File: src/rtl/pdm_level_monitor_pkg.sv
// Shared constants and FSM encoding for the PDM level monitor.
package pdm_level_monitor_pkg;

  localparam int unsigned LevelW         = 8;
  localparam int unsigned Log2WinDefault = 8;
  localparam int unsigned WinLenDefault  = 1 << Log2WinDefault;

  typedef enum logic [1:0] {
    StIdle    = 2'd0,
    StFlush   = 2'd1,
    StMeasure = 2'd2
  } state_e;

endpackage

File: src/rtl/pdm_window_counter.sv
// Window and ones counters; publishes the completed window count one cycle after its last bit.
module pdm_window_counter
  import pdm_level_monitor_pkg::*;
#(
  parameter int unsigned Log2Win = Log2WinDefault
) (
  input  logic             clk_i,
  input  logic             rst_i,
  input  logic             run_i,
  input  logic             keep_i,
  input  logic             bit_i,
  output logic             last_o,
  output logic             window_done_o,
  output logic [Log2Win:0] count_o
);

  localparam int unsigned WinLen = 1 << Log2Win;

  logic [Log2Win-1:0] win_q, win_d;
  logic [Log2Win:0]   ones_q, ones_d, count_q, count_d, sum;
  logic               done_q, done_d;

  assign last_o = (win_q == Log2Win'(WinLen - 1));
  assign sum    = ones_q + (Log2Win + 1)'(bit_i);

  always_comb begin
    win_d   = '0;
    ones_d  = '0;
    done_d  = 1'b0;
    count_d = count_q;
    if (run_i) begin
      win_d = win_q + Log2Win'(1);
      if (last_o) begin
        // The final bit is folded into the published count; the next window starts empty.
        count_d = sum;
        done_d  = keep_i;
      end else begin
        ones_d = sum;
      end
    end
  end

  always_ff @(posedge clk_i) begin
    if (rst_i) begin
      win_q   <= '0;
      ones_q  <= '0;
      count_q <= '0;
      done_q  <= 1'b0;
    end else begin
      win_q   <= win_d;
      ones_q  <= ones_d;
      count_q <= count_d;
      done_q  <= done_d;
    end
  end

  assign window_done_o = done_q;
  assign count_o       = count_q;

endmodule

File: src/rtl/pdm_level_monitor.sv
// Decodes the sigma-delta bitstream into an 8-bit level and tracks settling after DAC steps.
module pdm_level_monitor
  import pdm_level_monitor_pkg::*;
#(
  parameter int unsigned LOG2_WIN   = 8,
  parameter int unsigned TOL        = 1,
  parameter int unsigned STABLE_WIN = 3
) (
  input  logic       Clk,
  input  logic       resmon,
  input  logic       enable,
  input  logic       DACin,
  input  logic       clr_settle,
  output logic [7:0] level,
  output logic       level_vld,
  output logic       settled,
  output logic       step_err,
  output logic       busy
);

  localparam int unsigned       Shift   = LOG2_WIN - LevelW;
  localparam logic [LevelW-1:0] TolV    = LevelW'(TOL);
  localparam logic [3:0]        StableV = 4'(STABLE_WIN);

  state_e state_q, state_d;

  logic              run, keep, win_last, win_done;
  logic [LOG2_WIN:0] win_count, shifted;
  logic [LevelW-1:0] sat_level, abs_diff;
  logic [LevelW:0]   diff9;

  logic [LevelW-1:0] level_q, level_d, prev_q, prev_d;
  logic [3:0]        cnt_q, cnt_d;
  logic              vld_q, vld_d, settled_q, settled_d, err_q, err_d, first_q, first_d;

  assign run  = enable && (state_q != StIdle);
  assign keep = enable && (state_q == StMeasure);

  pdm_window_counter #(
    .Log2Win(LOG2_WIN)
  ) u_window_counter (
    .clk_i        (Clk),
    .rst_i        (resmon),
    .run_i        (run),
    .keep_i       (keep),
    .bit_i        (DACin),
    .last_o       (win_last),
    .window_done_o(win_done),
    .count_o      (win_count)
  );

  // Only an all-ones stream can reach 256 after scaling.
  assign shifted   = win_count >> Shift;
  assign sat_level = (|shifted[LOG2_WIN:LevelW]) ? '1 : shifted[LevelW-1:0];
  assign diff9     = {1'b0, sat_level} - {1'b0, prev_q};
  assign abs_diff  = diff9[LevelW] ? LevelW'(-diff9) : diff9[LevelW-1:0];

  always_comb begin
    state_d = state_q;
    if (!enable) begin
      state_d = StIdle;
    end else begin
      unique case (state_q)
        StIdle:    state_d = StFlush;
        StFlush:   if (win_last) state_d = StMeasure;
        StMeasure: state_d = StMeasure;
        default:   state_d = StIdle;
      endcase
    end
  end

  always_comb begin
    level_d   = level_q;
    vld_d     = 1'b0;
    prev_d    = prev_q;
    cnt_d     = cnt_q;
    settled_d = settled_q;
    err_d     = err_q;
    first_d   = first_q;

    if (state_q == StFlush && state_d == StMeasure) begin
      first_d = 1'b1;
    end

    if (win_done && enable) begin
      level_d = sat_level;
      vld_d   = 1'b1;
      prev_d  = sat_level;
      first_d = 1'b0;
      // The first window after FLUSH only seeds the comparison reference.
      if (!first_q) begin
        if (abs_diff <= TolV) begin
          if (cnt_q < StableV) cnt_d = cnt_q + 4'd1;
          settled_d = (cnt_d == StableV);
        end else begin
          cnt_d     = '0;
          settled_d = 1'b0;
          if (settled_q) err_d = 1'b1;
        end
      end
    end

    if (clr_settle) begin
      cnt_d     = '0;
      settled_d = 1'b0;
      err_d     = 1'b0;
    end

    if (!enable) begin
      cnt_d     = '0;
      settled_d = 1'b0;
    end
  end

  always_ff @(posedge Clk) begin
    if (resmon) begin
      state_q   <= StIdle;
      level_q   <= '0;
      vld_q     <= 1'b0;
      prev_q    <= '0;
      cnt_q     <= '0;
      settled_q <= 1'b0;
      err_q     <= 1'b0;
      first_q   <= 1'b0;
    end else begin
      state_q   <= state_d;
      level_q   <= level_d;
      vld_q     <= vld_d;
      prev_q    <= prev_d;
      cnt_q     <= cnt_d;
      settled_q <= settled_d;
      err_q     <= err_d;
      first_q   <= first_d;
    end
  end

  assign level     = level_q;
  assign level_vld = vld_q;
  assign settled   = settled_q;
  assign step_err  = err_q;
  assign busy      = (state_q == StFlush) || (state_q == StMeasure);

endmodule

File: config.mk
export PLATFORM = ihp-sg13g2
export DESIGN_NAME = pdm_level_monitor
export DESIGN_NICKNAME = d
export VERILOG_FILES = /design/src/rtl/pdm_level_monitor_pkg.sv /design/src/rtl/pdm_window_counter.sv /design/src/rtl/pdm_level_monitor.sv
export SDC_FILE = /design/constraint.sdc
export NUM_CORES = 1
export LEC_CHECK = 0
export ABC_AREA = 1
export BUFFER_PORTS_ARGS = -buffer_cell sg13g2_buf_2
export CAP_MARGIN = 25
export CORE_MARGIN = 20
export CORE_UTILIZATION = 64
export DETAILED_ROUTE_END_ITERATION = 7
export GPL_ROUTABILITY_DRIVEN = 0
export GPL_TIMING_DRIVEN = 0
export PLACE_DENSITY_LB_ADDON = 0.1
export SETUP_SLACK_MARGIN = 0.3
export SYNTH_ARGS = -nofsm -noshare
export SYNTH_HDL_FRONTEND = slang
export SYNTH_SLANG_ARGS = --single-unit
File: constraint.sdc
create_clock -name Clk -period 3.95 [get_ports Clk]
set_input_delay 0.79 -clock Clk [delete_from_list [all_inputs] [get_ports Clk]]
set_output_delay 0.79 -clock Clk [all_outputs]
set_load 0.01 [all_outputs]
==> impl_metrics.csv, run 1 <==
group,metric,value,unit
outcome,status,"completed",
detailed_routing,drt_iter0_markers,50,
clock_network,cts-root-buf,"buf_4",
final_layout,drive_above_1_share,14.1,%
clock_network,numCtsBuffers,9,
placement,dp_hpwl,4480,um
timing,grt_setup_unrepaired,"no",
logic_synthesis,synth_cell_types,26,
run,drv_cap,0,
final_layout,regArea,2200,sq um
min_path,hold_path_class,"flop to flop",
floorplanning,die_h,121,um
timing,tns,0,ns
critical_path,arrival,1.92,ns
detailed_routing,ant_nets,0,
logic_synthesis,synth_area_leader_cell,"dfrbpq_1",
logic_synthesis,synth.top_cell.area_share,53.1,%
clock_network,hold_buffers,0,
logic_synthesis,ys_top_cells_by_count,"45 x dfrbpq_1, 42 x inv_1, 29 x nor2_1",
logic_synthesis,postSynthCellCount,269,
clock_network,postCtsSetupRepairBufs,0,
placement,port_buffers,16,
final_layout,multi_input_area,1670,sq um
clock_network,cts.path.max_buffers,2,
power,p_leak,99.5,nW
critical_path,cp-startpoint,"u_window_counter.count_o[8]$_SDFFE_PP0P_",
timing,tightest_slew,0.213,ns
floorplanning,core,6060,sq um
critical_path,endpoint_kind,"flop",
clock_network,path_clk_slew,0.04,ns
min_path,holdPathStages,1,
power,vdd_drop_max,1.85,mV
grt,grt_pass1_wl,9680,um
critical_path,regToRegStartpoint,"u_window_counter.count_o[8]$_SDFFE_PP0P_",
final_layout,fillers,265,
final_layout,design_area,4810,sq um
power,finalPower,814,uW
critical_path,criticalPathCategory,"flop to flop",
critical_path,worstPathMaxFanout,8,
clock_network,cts.htree.levels,3,
critical_path,rr_endpoint,"settled$_SDFFE_PP0P_",
final_layout,n_antenna_cell,0,
timing,hold_violations,0,
logic_synthesis,ys.flop_type,"dfrbpq_1",
timing,min_period_over_period,46.1,%
placement,place_area,4660,sq um
detailed_routing,vias,1749,
logic_synthesis,yosys_warnings,1,
min_path,holdPathEnd,"u_window_counter.win_q[0]$_SDFF_PP0_",
final_layout,area_growth,15.8,%
timing,setup_violations,0,
critical_path,cp-start-kind,"flop",
floorplanning,row_count,20,
logic_synthesis,ys_top_cells_by_area,"dfrbpq_1 53%, o21ai_1 5.7%, inv_1 5.5%",
timing,min_period,1.82,ns
critical_path,crit_required,4.05,ns
clock_network,cts_tree,"built",
grt,grt_max_degree,9,
grt,first_global_vias,1751,
clock_network,cts.sinks,45,
detailed_routing,drc_errors,0,
detailed_routing,routedWlPerCell,16.5,um
grt,grt.overflow.total,0,
floorplanning,start_util,68.5,%
min_path,min_from,"u_window_counter.win_q[0]$_SDFF_PP0_",
timing,max_freq,549,MHz
logic_synthesis,yosys_register_bits,45,
grt,grt_usage,5.99,%
timing,final_max_slew_viol_count,0,
floorplanning,taps,0,
critical_path,reg2reg_slack,2.13,ns
logic_synthesis,yosysSeqAreaShare,53.1,%
floorplanning,ios,17,
floorplanning,design.die.area,14500,sq um
floorplanning,die_w,121,um
timing,relSlewSlack,91.5,%
clock_network,post_cts_resized,0,
final_layout,num-nets-final,351,
logic_synthesis,syn_avg_cell_area,15.4,sq um
timing,finClkSkew,0.00405,ns
detailed_routing,dr.pass1.iters,5,
logic_synthesis,synth.cell_area,4150,sq um
clock_network,clock_latency,0.22,ns
detailed_routing,totalWireLength,5710,um
logic_synthesis,synth.most_common_cell,"dfrbpq_1",
power,powerDensity,169,nW/um^2
critical_path,reg2regPathDepth,17,
detailed_routing,via_per_inst,5.04,
timing,drv_fanout,0,
grt,grt_antenna_before_repair,0,
[registers in the layout, summed over array words and instances (netlist names)]
signal / count
level_vld: 1
state_q: 2
step_err: 1
u_window_counter.ones_q: 9
cnt_q: 4
u_window_counter.count_o: 9
prev_q: 8
settled: 1
u_window_counter.win_q: 8
u_window_counter.window_done_o: 1
first_q: 1
[final cells by class]
| cell class | count | share of cell area (%) |
|---|---|---|
| inverters | 43 | 4.91 |
| flip-flops and latches | 45 | 45.8 |
| plain buffers | 4 | 0.642 |
| clock inverters | 3 | 0.340 |
| tie cells | 45 | 6.79 |
| multi-input cells | 176 | 34.8 |
| repair buffers | 22 | 3.92 |
| clock buffers | 9 | 2.72 |
[logic make-up after synthesis]
family | Yosys count | synth area share (%)
AO/OA/AOI/OAI | 43 | 9.65
XOR/XNOR | 20 | 6.99
other | 1 | 0.175
buffers and inverters | 47 | 6.42
flip-flops | 45 | 53.1
AND/OR/NAND/NOR | 113 | 23.7
[per-layer routing]
layer | vias to the layer above | global-route usage (%) | routed length (um)
Metal1 | 992 | - | -
Metal2 | 723 | 16.2 | 3200
Metal3 | 34 | 8.71 | 2360
Metal4 | 0 | 0 | 159
Metal5 | - | 0 | 0
[placed cells by master, fill, tap and decap left out, drive strengths merged, types with 2 or more instances in the layout]
cell type / count
inv: 46
buf: 35
nor2: 36
a21oi: 16
o21ai: 26
nand3: 7
xor2: 9
dfrbpq: 45
nand2: 37
tiehi: 45
nor4: 2
nor2b: 8
nor3: 11
xnor2: 11
nand2b: 8
nand4: 2
[stage by stage]
stage	hold WS [ns]	cells	worst slack, ns	utilization [%]
finish	0.275	347	2.13	79.3
global route	0.293	347	1.93	79.3
CTS	0.279	347	2.15	79.3
detailed placement	0.266	335	1.95	76.9
global placement	0.261	329	1.99	76.2
floorplan	0.246	313	2.20	-
[how the worst max path moves through the flow]
stage / to / slack [ns] / cells past startpoint
2_1_floorplan: u_window_counter.count_o[8]$_SDFFE_PP0P_ / 2.20 / 7
3_3_place_gp: u_window_counter.count_o[8]$_SDFFE_PP0P_ / 1.99 / 8
3_5_place_dp: u_window_counter.count_o[8]$_SDFFE_PP0P_ / 1.95 / 8
4_1_cts: settled$_SDFFE_PP0P_ / 2.15 / 17
5_1_grt: settled$_SDFFE_PP0P_ / 1.93 / 21
6_report: settled$_SDFFE_PP0P_ / 2.13 / 17
[critical path: stages (launching register included)]
cell and delay, ns:
dfrbpq_1 0.24, buf_1 0.12, buf_1 0.15, o21ai_1 0.17
nor2b_1 0.19, nand2_2 0.08, nand2_2 0.05, nand2_2 0.06
nand2_2 0.04, nand2_2 0.07, nand2_1 0.06, nand2_1 0.06
nor2b_1 0.08, nor2_2 0.05, nand2_2 0.07, nand2_2 0.05
nand2_2 0.10, nor2b_2 0.06
[report_power, final]
part | internal (mW) | total [mW] | switching (mW)
sequential | 0.615 | 0.616 | 0.000379
combinational | 0.00340 | 0.0148 | 0.0114
clock | 0.0860 | 0.184 | 0.0976
Note: power is estimated with default switching activity, not from simulation.
==> inputs of run 2 (changes only) <==
--- a/config.mk
+++ b/config.mk
@@ -5,11 +5,11 @@
 export SDC_FILE = /design/constraint.sdc
 export NUM_CORES = 1
 export LEC_CHECK = 0
-export ABC_AREA = 1
+export ABC_AREA = 0
 export BUFFER_PORTS_ARGS = -buffer_cell sg13g2_buf_2
 export CAP_MARGIN = 25
 export CORE_MARGIN = 20
-export CORE_UTILIZATION = 64
+export CORE_UTILIZATION = 55
 export DETAILED_ROUTE_END_ITERATION = 7
 export GPL_ROUTABILITY_DRIVEN = 0
 export GPL_TIMING_DRIVEN = 0
==> constraint.sdc (replaced) <==
create_clock -name Clk -period 1.6 [get_ports Clk]
set_input_delay 0.32 -clock Clk [delete_from_list [all_inputs] [get_ports Clk]]
set_output_delay 0.32 -clock Clk [all_outputs]
set_load 0.01 [all_outputs]
==> run 2 against run 1 <==
Net effect:
- the run now ends with negative setup slack unresolved
- highest routed layer unchanged
- final cell count is 47% higher
- sequential power is 150% higher
- hold slack better by 0.010 ns
- final area is 43% higher
- critical path type unchanged
- clock skew is 0.0034 ns higher
- synthesized area is 28% higher
- die area is 31% higher
- largest power group unchanged
- via count is 70% higher
- total power is 150% higher
==> impl_metrics.csv, run 2 <==
group,metric,value,unit
logic_synthesis,ys_top_cells_by_area,"dfrbpq_1 42%, nor2_1 9.2%, nand2_1 4.4%",
floorplanning,taps,0,
detailed_routing,metal4_length,439,um
placement,port_buffers,16,
critical_path,crit_required,1.71,ns
grt,first_global_vias,2835,
logic_synthesis,yosys_register_bits,45,
clock_network,path_clk_slew,0.05,ns
detailed_routing,routedWlPerCell,21.2,um
floorplanning,core,9250,sq um
logic_synthesis,synth.top_cell.area_share,41.6,%
clock_network,cts-root-buf,"buf_4",
timing,relSlewSlack,87.4,%
floorplanning,die_w,138,um
grt,grt_max_degree,9,
critical_path,endpoint_kind,"flop",
timing,hold_violations,0,
logic_synthesis,synth.most_common_cell,"nor2_1",
detailed_routing,wl_metal3,4360,um
clock_network,cts.htree.levels,3,
grt,grt_usage,7.51,%
final_layout,fillers,422,
critical_path,criticalPathCategory,"flop to flop",
critical_path,cp-start-kind,"flop",
timing,finClkSkew,0.00750,ns
grt,grt.overflow.total,0,
critical_path,arrival,2.01,ns
timing,min_period_over_period,118,%
timing,final_max_slew_viol_count,0,
floorplanning,start_util,57.3,%
logic_synthesis,postSynthCellCount,370,
timing,tns,-1.70,ns
grt,grt_pass1_wl,16900,um
power,power_frac_clock,22.7,%
grt,grt_antenna_before_repair,0,
logic_synthesis,synth_cell_types,33,
logic_synthesis,synth.cell_area,5300,sq um
placement,dp_hpwl,7410,um
detailed_routing,via_per_inst,5.81,
outcome,status,"complete, but fails checks",
detailed_routing,vias,2970,
detailed_routing,dr.pass1.iters,4,
final_layout,drive_above_1_share,19.8,%
run,drv_cap,0,
timing,holdWs,0.285,ns
power,finalPower,2.02,mW
logic_synthesis,yosys_warnings,1,
power,power_frac_comb,2.1,%
power,vdd_drop_max,8.35,mV
detailed_routing,drt_iter0_markers,197,
timing,tightest_slew,0.317,ns
final_layout,design_area,6870,sq um
floorplanning,design.die.area,19100,sq um
logic_synthesis,yosysSeqAreaShare,41.6,%
clock_network,cts_tree,"built",
timing,finalWorstSetupSlack,-0.295,ns
power,switchingPower,281,uW
clock_network,cts.path.max_buffers,2,
timing,grt_setup_unrepaired,"yes",
floorplanning,die_h,138,um
detailed_routing,drt-metal2-wl,6040,um
placement,place_area,5940,sq um
timing,max_freq,528,MHz
logic_synthesis,syn_avg_cell_area,14.3,sq um
clock_network,numCtsBuffers,9,
floorplanning,ios,17,
timing,drv_fanout,0,
final_layout,final_cell_mix,"54 x nor2_1, 51 x buf_1, 45 x tiehi",
power,seqPwrFrac,75.2,%
detailed_routing,totalWireLength,10800,um
detailed_routing,ant_nets,0,
final_layout,n_antenna_cell,0,
timing,setup_violations,6,
min_path,hold_path_class,"flop to flop",
detailed_routing,drc_errors,0,
final_layout,final_common_cell,"nor2_1",
timing,min_period,1.90,ns
power,p_sw_share,13.9,%
final_layout,area_growth,29.5,%
logic_synthesis,synth_area_leader_cell,"dfrbpq_1",
final_layout,num-nets-final,515,
power,p_int,1.74,mW
logic_synthesis,ys_top_cells_by_count,"67 x nor2_1, 45 x dfrbpq_1, 32 x nand2_1",
clock_network,clock_latency,0.23,ns
outcome,violations,"negative setup slack",
power,powerDensity,295,nW/um^2
logic_synthesis,ys.flop_type,"dfrbpq_1",
power,p_leak,190,nW
clock_network,cts.sinks,45,
placement,place_ws,-0.559,ns
critical_path,worstPathMaxFanout,7,
floorplanning,row_count,25,
run 2: cell count changes in the layout (fill, tap and decap cells not counted), sizes merged, moves of 6 or more:
cell    change
a21o       +16
and2        +7
nand4       +7
a22oi       +6
nor3        +6
nand3       +7
a221oi     +11
nor4        +8
buf        +75
nor2       +31
inv        -27
run 2: power groups by stage:
stage / registers, mW / clock network, mW / logic (mW)
final: 1.52 / 0.460 / 0.0428
after global routing: 1.52 / 0.510 / 0.0486
after CTS: 1.52 / 0.472 / 0.0365
after detailed placement: 1.54 / 0 / 0.0353
after global placement: 1.54 / 0 / 0.0331
after floorplan: 1.54 / 0 / 0.0233
run 2: cells by family (layout without fill, tap and decap cells):
| kind of cell | count (synthesis) | after routing | synth area share, % |
|---|---|---|---|
| AO/OA/AOI/OAI | 77 | 77 | 15.7 |
| XOR/XNOR | 24 | 24 | 6.57 |
| buffers and inverters | 32 | 129 | 4.62 |
| flip-flops | 45 | 45 | 41.6 |
| multiplexers | 1 | 1 | 0.342 |
| other | 1 | 45 | 0.137 |
| AND/OR/NAND/NOR | 190 | 190 | 31.0 |
run 2: layout make-up:
cell class	count	area (sq um)	share of cell area, %
multi-input cells	292	2980	43.4
flip-flops and latches	45	2210	32.2
repair buffers	85	900	13.1
tie cells	45	327	4.76
plain buffers	16	209	3.04
clock buffers	9	131	1.90
inverters	16	88.9	1.29
clock inverters	3	16.3	0.238
run 2: what timing repair did:
| action | 4_1_cts | 5_1_grt |
|---|---|---|
| resized for setup | 36 | 41 |
| hold buffers | 0 | 0 |
| endpoints found under the setup margin | 28 | 28 |
| setup buffers | 42 | 10 |
| pin swaps | 17 | 32 |
run 2: through the flow:
stage / std cells / utilization (%)
after detailed placement: 447 / 64.2
final: 511 / 74.2
after global placement: 430 / 62.8
after CTS: 501 / 71.3
after floorplan: 414 / -
after global routing: 511 / 74.2
run 2: critical path: stages, from the launching register on:
cell and delay [ns]:
dfrbpq_1 0.27, inv_1 0.14, a221oi_1 0.28, nor2_1 0.13, a221oi_1 0.18, buf_2 0.13, nand2b_2 0.08, buf_1 0.10
a21oi_2 0.10, nand2_2 0.10, a221oi_1 0.17, a21o_1 0.10
run 2: worst paths after layout:
kind / from / to / slack (ns) / depth (start not counted)
worst min register to register: u_window_counter.window_done_o$_SDFF_PP0_ / level_vld$_SDFF_PP0_ / 0.29 / 1
worst max register to register: u_window_counter.count_o[2]$_SDFFE_PP0P_ / cnt_q[0]$_SDFFE_PP0P_ / -0.30 / 11
worst max-delay path: u_window_counter.count_o[2]$_SDFFE_PP0P_ / cnt_q[0]$_SDFFE_PP0P_ / -0.30 / 11
worst min-delay path: u_window_counter.window_done_o$_SDFF_PP0_ / level_vld$_SDFF_PP0_ / 0.29 / 1
run 2: layer usage:
| layer | GRT usage, % | vias up | part of all wire (%) |
|---|---|---|---|
| Metal1 | - | 1551 | - |
| Metal2 | 20.9 | 1335 | 56 |
| Metal3 | 10.4 | 84 | 40 |
| Metal4 | 0.0728 | 0 | 4.0 |
| Metal5 | 0 | - | 0 |
==> inputs of run 3 (changes only) <==
--- a/config.mk
+++ b/config.mk
@@ -13,7 +13,7 @@
 export DETAILED_ROUTE_END_ITERATION = 7
 export GPL_ROUTABILITY_DRIVEN = 0
 export GPL_TIMING_DRIVEN = 0
-export PLACE_DENSITY_LB_ADDON = 0.1
+export PLACE_DENSITY = 0.85
 export SETUP_SLACK_MARGIN = 0.3
 export SYNTH_ARGS = -nofsm -noshare
 export SYNTH_HDL_FRONTEND = slang
==> run 3 against run 2 <==
Net effect:
- the flow still finishes with violations (negative setup slack)
- global-route usage is 0.49 points higher
- largest power group unchanged
- hold slack better by 0.0079 ns
- die area stayed put
- first-iteration DRC count is 29% higher
- sequential share of layout area is 0.69 points lower
- largest cell class unchanged
==> impl_metrics.csv, run 3 (synthesis gave the netlist of run 2 again) <==
group,metric,value,unit
outcome,status,"complete, but fails checks",
outcome,violations,"negative setup slack",
critical_path,cp_common_cell,"a221oi_1",
critical_path,arrival,2.05,ns
grt,use_metal4,0.607,%
detailed_routing,totalWireLength,12300,um
critical_path,endpoint_kind,"flop",
critical_path,path_buf_inv,4,
floorplanning,core,9250,sq um
final_layout,final_common_cell,"buf_1",
critical_path,criticalPathCategory,"flop to flop",
run,drv_cap,0,
timing,max_freq,516,MHz
detailed_routing,drt_iter0_markers,254,
critical_path,critPathTopFamily,"compound AO/OA/AOI/OAI gates",
detailed_routing,drc_errors,0,
power,powerDensity,288,nW/um^2
timing,min_period_over_period,121,%
clock_network,cts.sinks,45,
timing,setup_violations,6,
detailed_routing,wl_metal3,4510,um
critical_path,worstPathMaxFanout,6,
final_layout,multi_input_area,3020,sq um
final_layout,finalNonFillerCells,527,
floorplanning,die_h,138,um
detailed_routing,via_per_inst,6.05,
grt,grt_antenna_before_repair,0,
critical_path,max_stage_delay,0.25,ns
grt,grt.overflow.total,0,
final_layout,final_cell_mix,"67 x buf_1, 51 x nor2_1, 45 x tiehi",
placement,port_buffers,16,
floorplanning,design.die.area,19100,sq um
timing,tightest_slew,0.313,ns
clock_network,cts_tree,"built",
clock_network,cts-root-buf,"buf_4",
final_layout,drive_above_1_share,22.4,%
grt,grt_usage,8.00,%
final_layout,area_growth,33.0,%
timing,hold_violations,0,
critical_path,cpMaxStageDelayCell,"a221oi_1",
timing,min_period,1.94,ns
timing,grt_setup_unrepaired,"yes",
detailed_routing,vias,3188,
detailed_routing,routedWlPerCell,23.4,um
floorplanning,taps,0,
final_layout,num-nets-final,531,
clock_network,cts.htree.levels,3,
timing,finClkSkew,0.0106,ns
clock_network,hold_buffers,0,
timing,holdWs,0.293,ns
grt,use_metal3,10.5,%
critical_path,crit_required,1.71,ns
clock_network,cts.path.max_buffers,2,
floorplanning,die_w,138,um
detailed_routing,ant_nets,0,
clock_network,clock_latency,0.23,ns
power,p_leak,183,nW
power,vdd_drop_max,4.67,mV
critical_path,cp-start-kind,"flop",
grt,grt_max_degree,9,
timing,final_max_slew_viol_count,0,
final_layout,n_antenna_cell,0,
power,finalPower,2.03,mW
final_layout,fillers,410,
placement,dp_hpwl,7770,um
critical_path,cp_cell_sequence,"buf_8, nand2b_2, buf_1, a221oi_1, buf_2, nor2_1, a221oi_1, nand2b_2, nand3_1, nand4_1, buf_4, a221oi_1, a21o_1",
grt,grt_pass1_wl,17600,um
detailed_routing,metal4_length,942,um
timing,relSlewSlack,87.5,%
timing,drv_fanout,0,
placement,place_ws,-0.596,ns
grt,grt_most_used_layer,"Metal2",
floorplanning,start_util,57.3,%
grt,global_route.usage.metal2,22.5,%
clock_network,numCtsBuffers,9,
detailed_routing,dr.pass1.iters,4,
clock_network,path_clk_slew,0.05,ns
min_path,hold_path_class,"flop to flop",
final_layout,regArea,2220,sq um
floorplanning,ios,17,
grt,first_global_vias,2836,
timing,finalWorstSetupSlack,-0.339,ns
detailed_routing,drt-metal2-wl,6870,um
floorplanning,row_count,25,
placement,dp.cells,447,
[run 3: layout make-up]
type,instances,area share (%)
inverters,16,1.26
clock buffers,9,1.85
clock inverters,3,0.232
tie cells,45,4.63
repair buffers,101,14.5
flip-flops and latches,45,31.5
plain buffers,16,3.17
multi-input cells,292,42.8
[run 3: layer usage]
layer | part of all wire [%] | vias to the layer above
Metal2 | 56 | 1439
Metal4 | 7.6 | 0
Metal5 | 0 | -
Metal1 | - | 1587
Metal3 | 37 | 162
[run 3: path summary, 6_finish.rpt]
path / startpoint / end / slack (ns) / depth (start not counted)
hold reg to reg: u_window_counter.window_done_o$_SDFF_PP0_ / level_vld$_SDFF_PP0_ / 0.29 / 1
setup reg to reg: prev_q[1]$_SDFFE_PP0P_ / settled$_SDFFE_PP0P_ / -0.34 / 13
setup / recovery: prev_q[1]$_SDFFE_PP0P_ / settled$_SDFFE_PP0P_ / -0.34 / 13
hold / removal: u_window_counter.window_done_o$_SDFF_PP0_ / level_vld$_SDFF_PP0_ / 0.29 / 1
[run 3: power by group]
group | internal, mW | total, mW | switching (mW)
sequential | 1.52 | 1.52 | 0.00147
clock | 0.213 | 0.468 | 0.255
combinational | 0.0106 | 0.0442 | 0.0336
total | 1.74 | 2.03 | 0.290
[run 3: what timing repair did]
item                                    in CTS  in global routing
resized for setup                           39                 55
pin swaps                                   22                 33
gates cloned                                 0                  0
setup buffers                               44                 24
endpoints found under the setup margin      28                 30
[run 3: through the flow]
stage	area (sq um)	TNS, ns	util (%)
2_1_floorplan	5670	-0.322	-
3_3_place_gp	5820	-1.74	62.8
3_5_place_dp	5940	-3.78	64.2
4_1_cts	6620	-1.57	71.6
5_1_grt	7050	-2.30	76.2
6_report	7050	-1.90	76.2
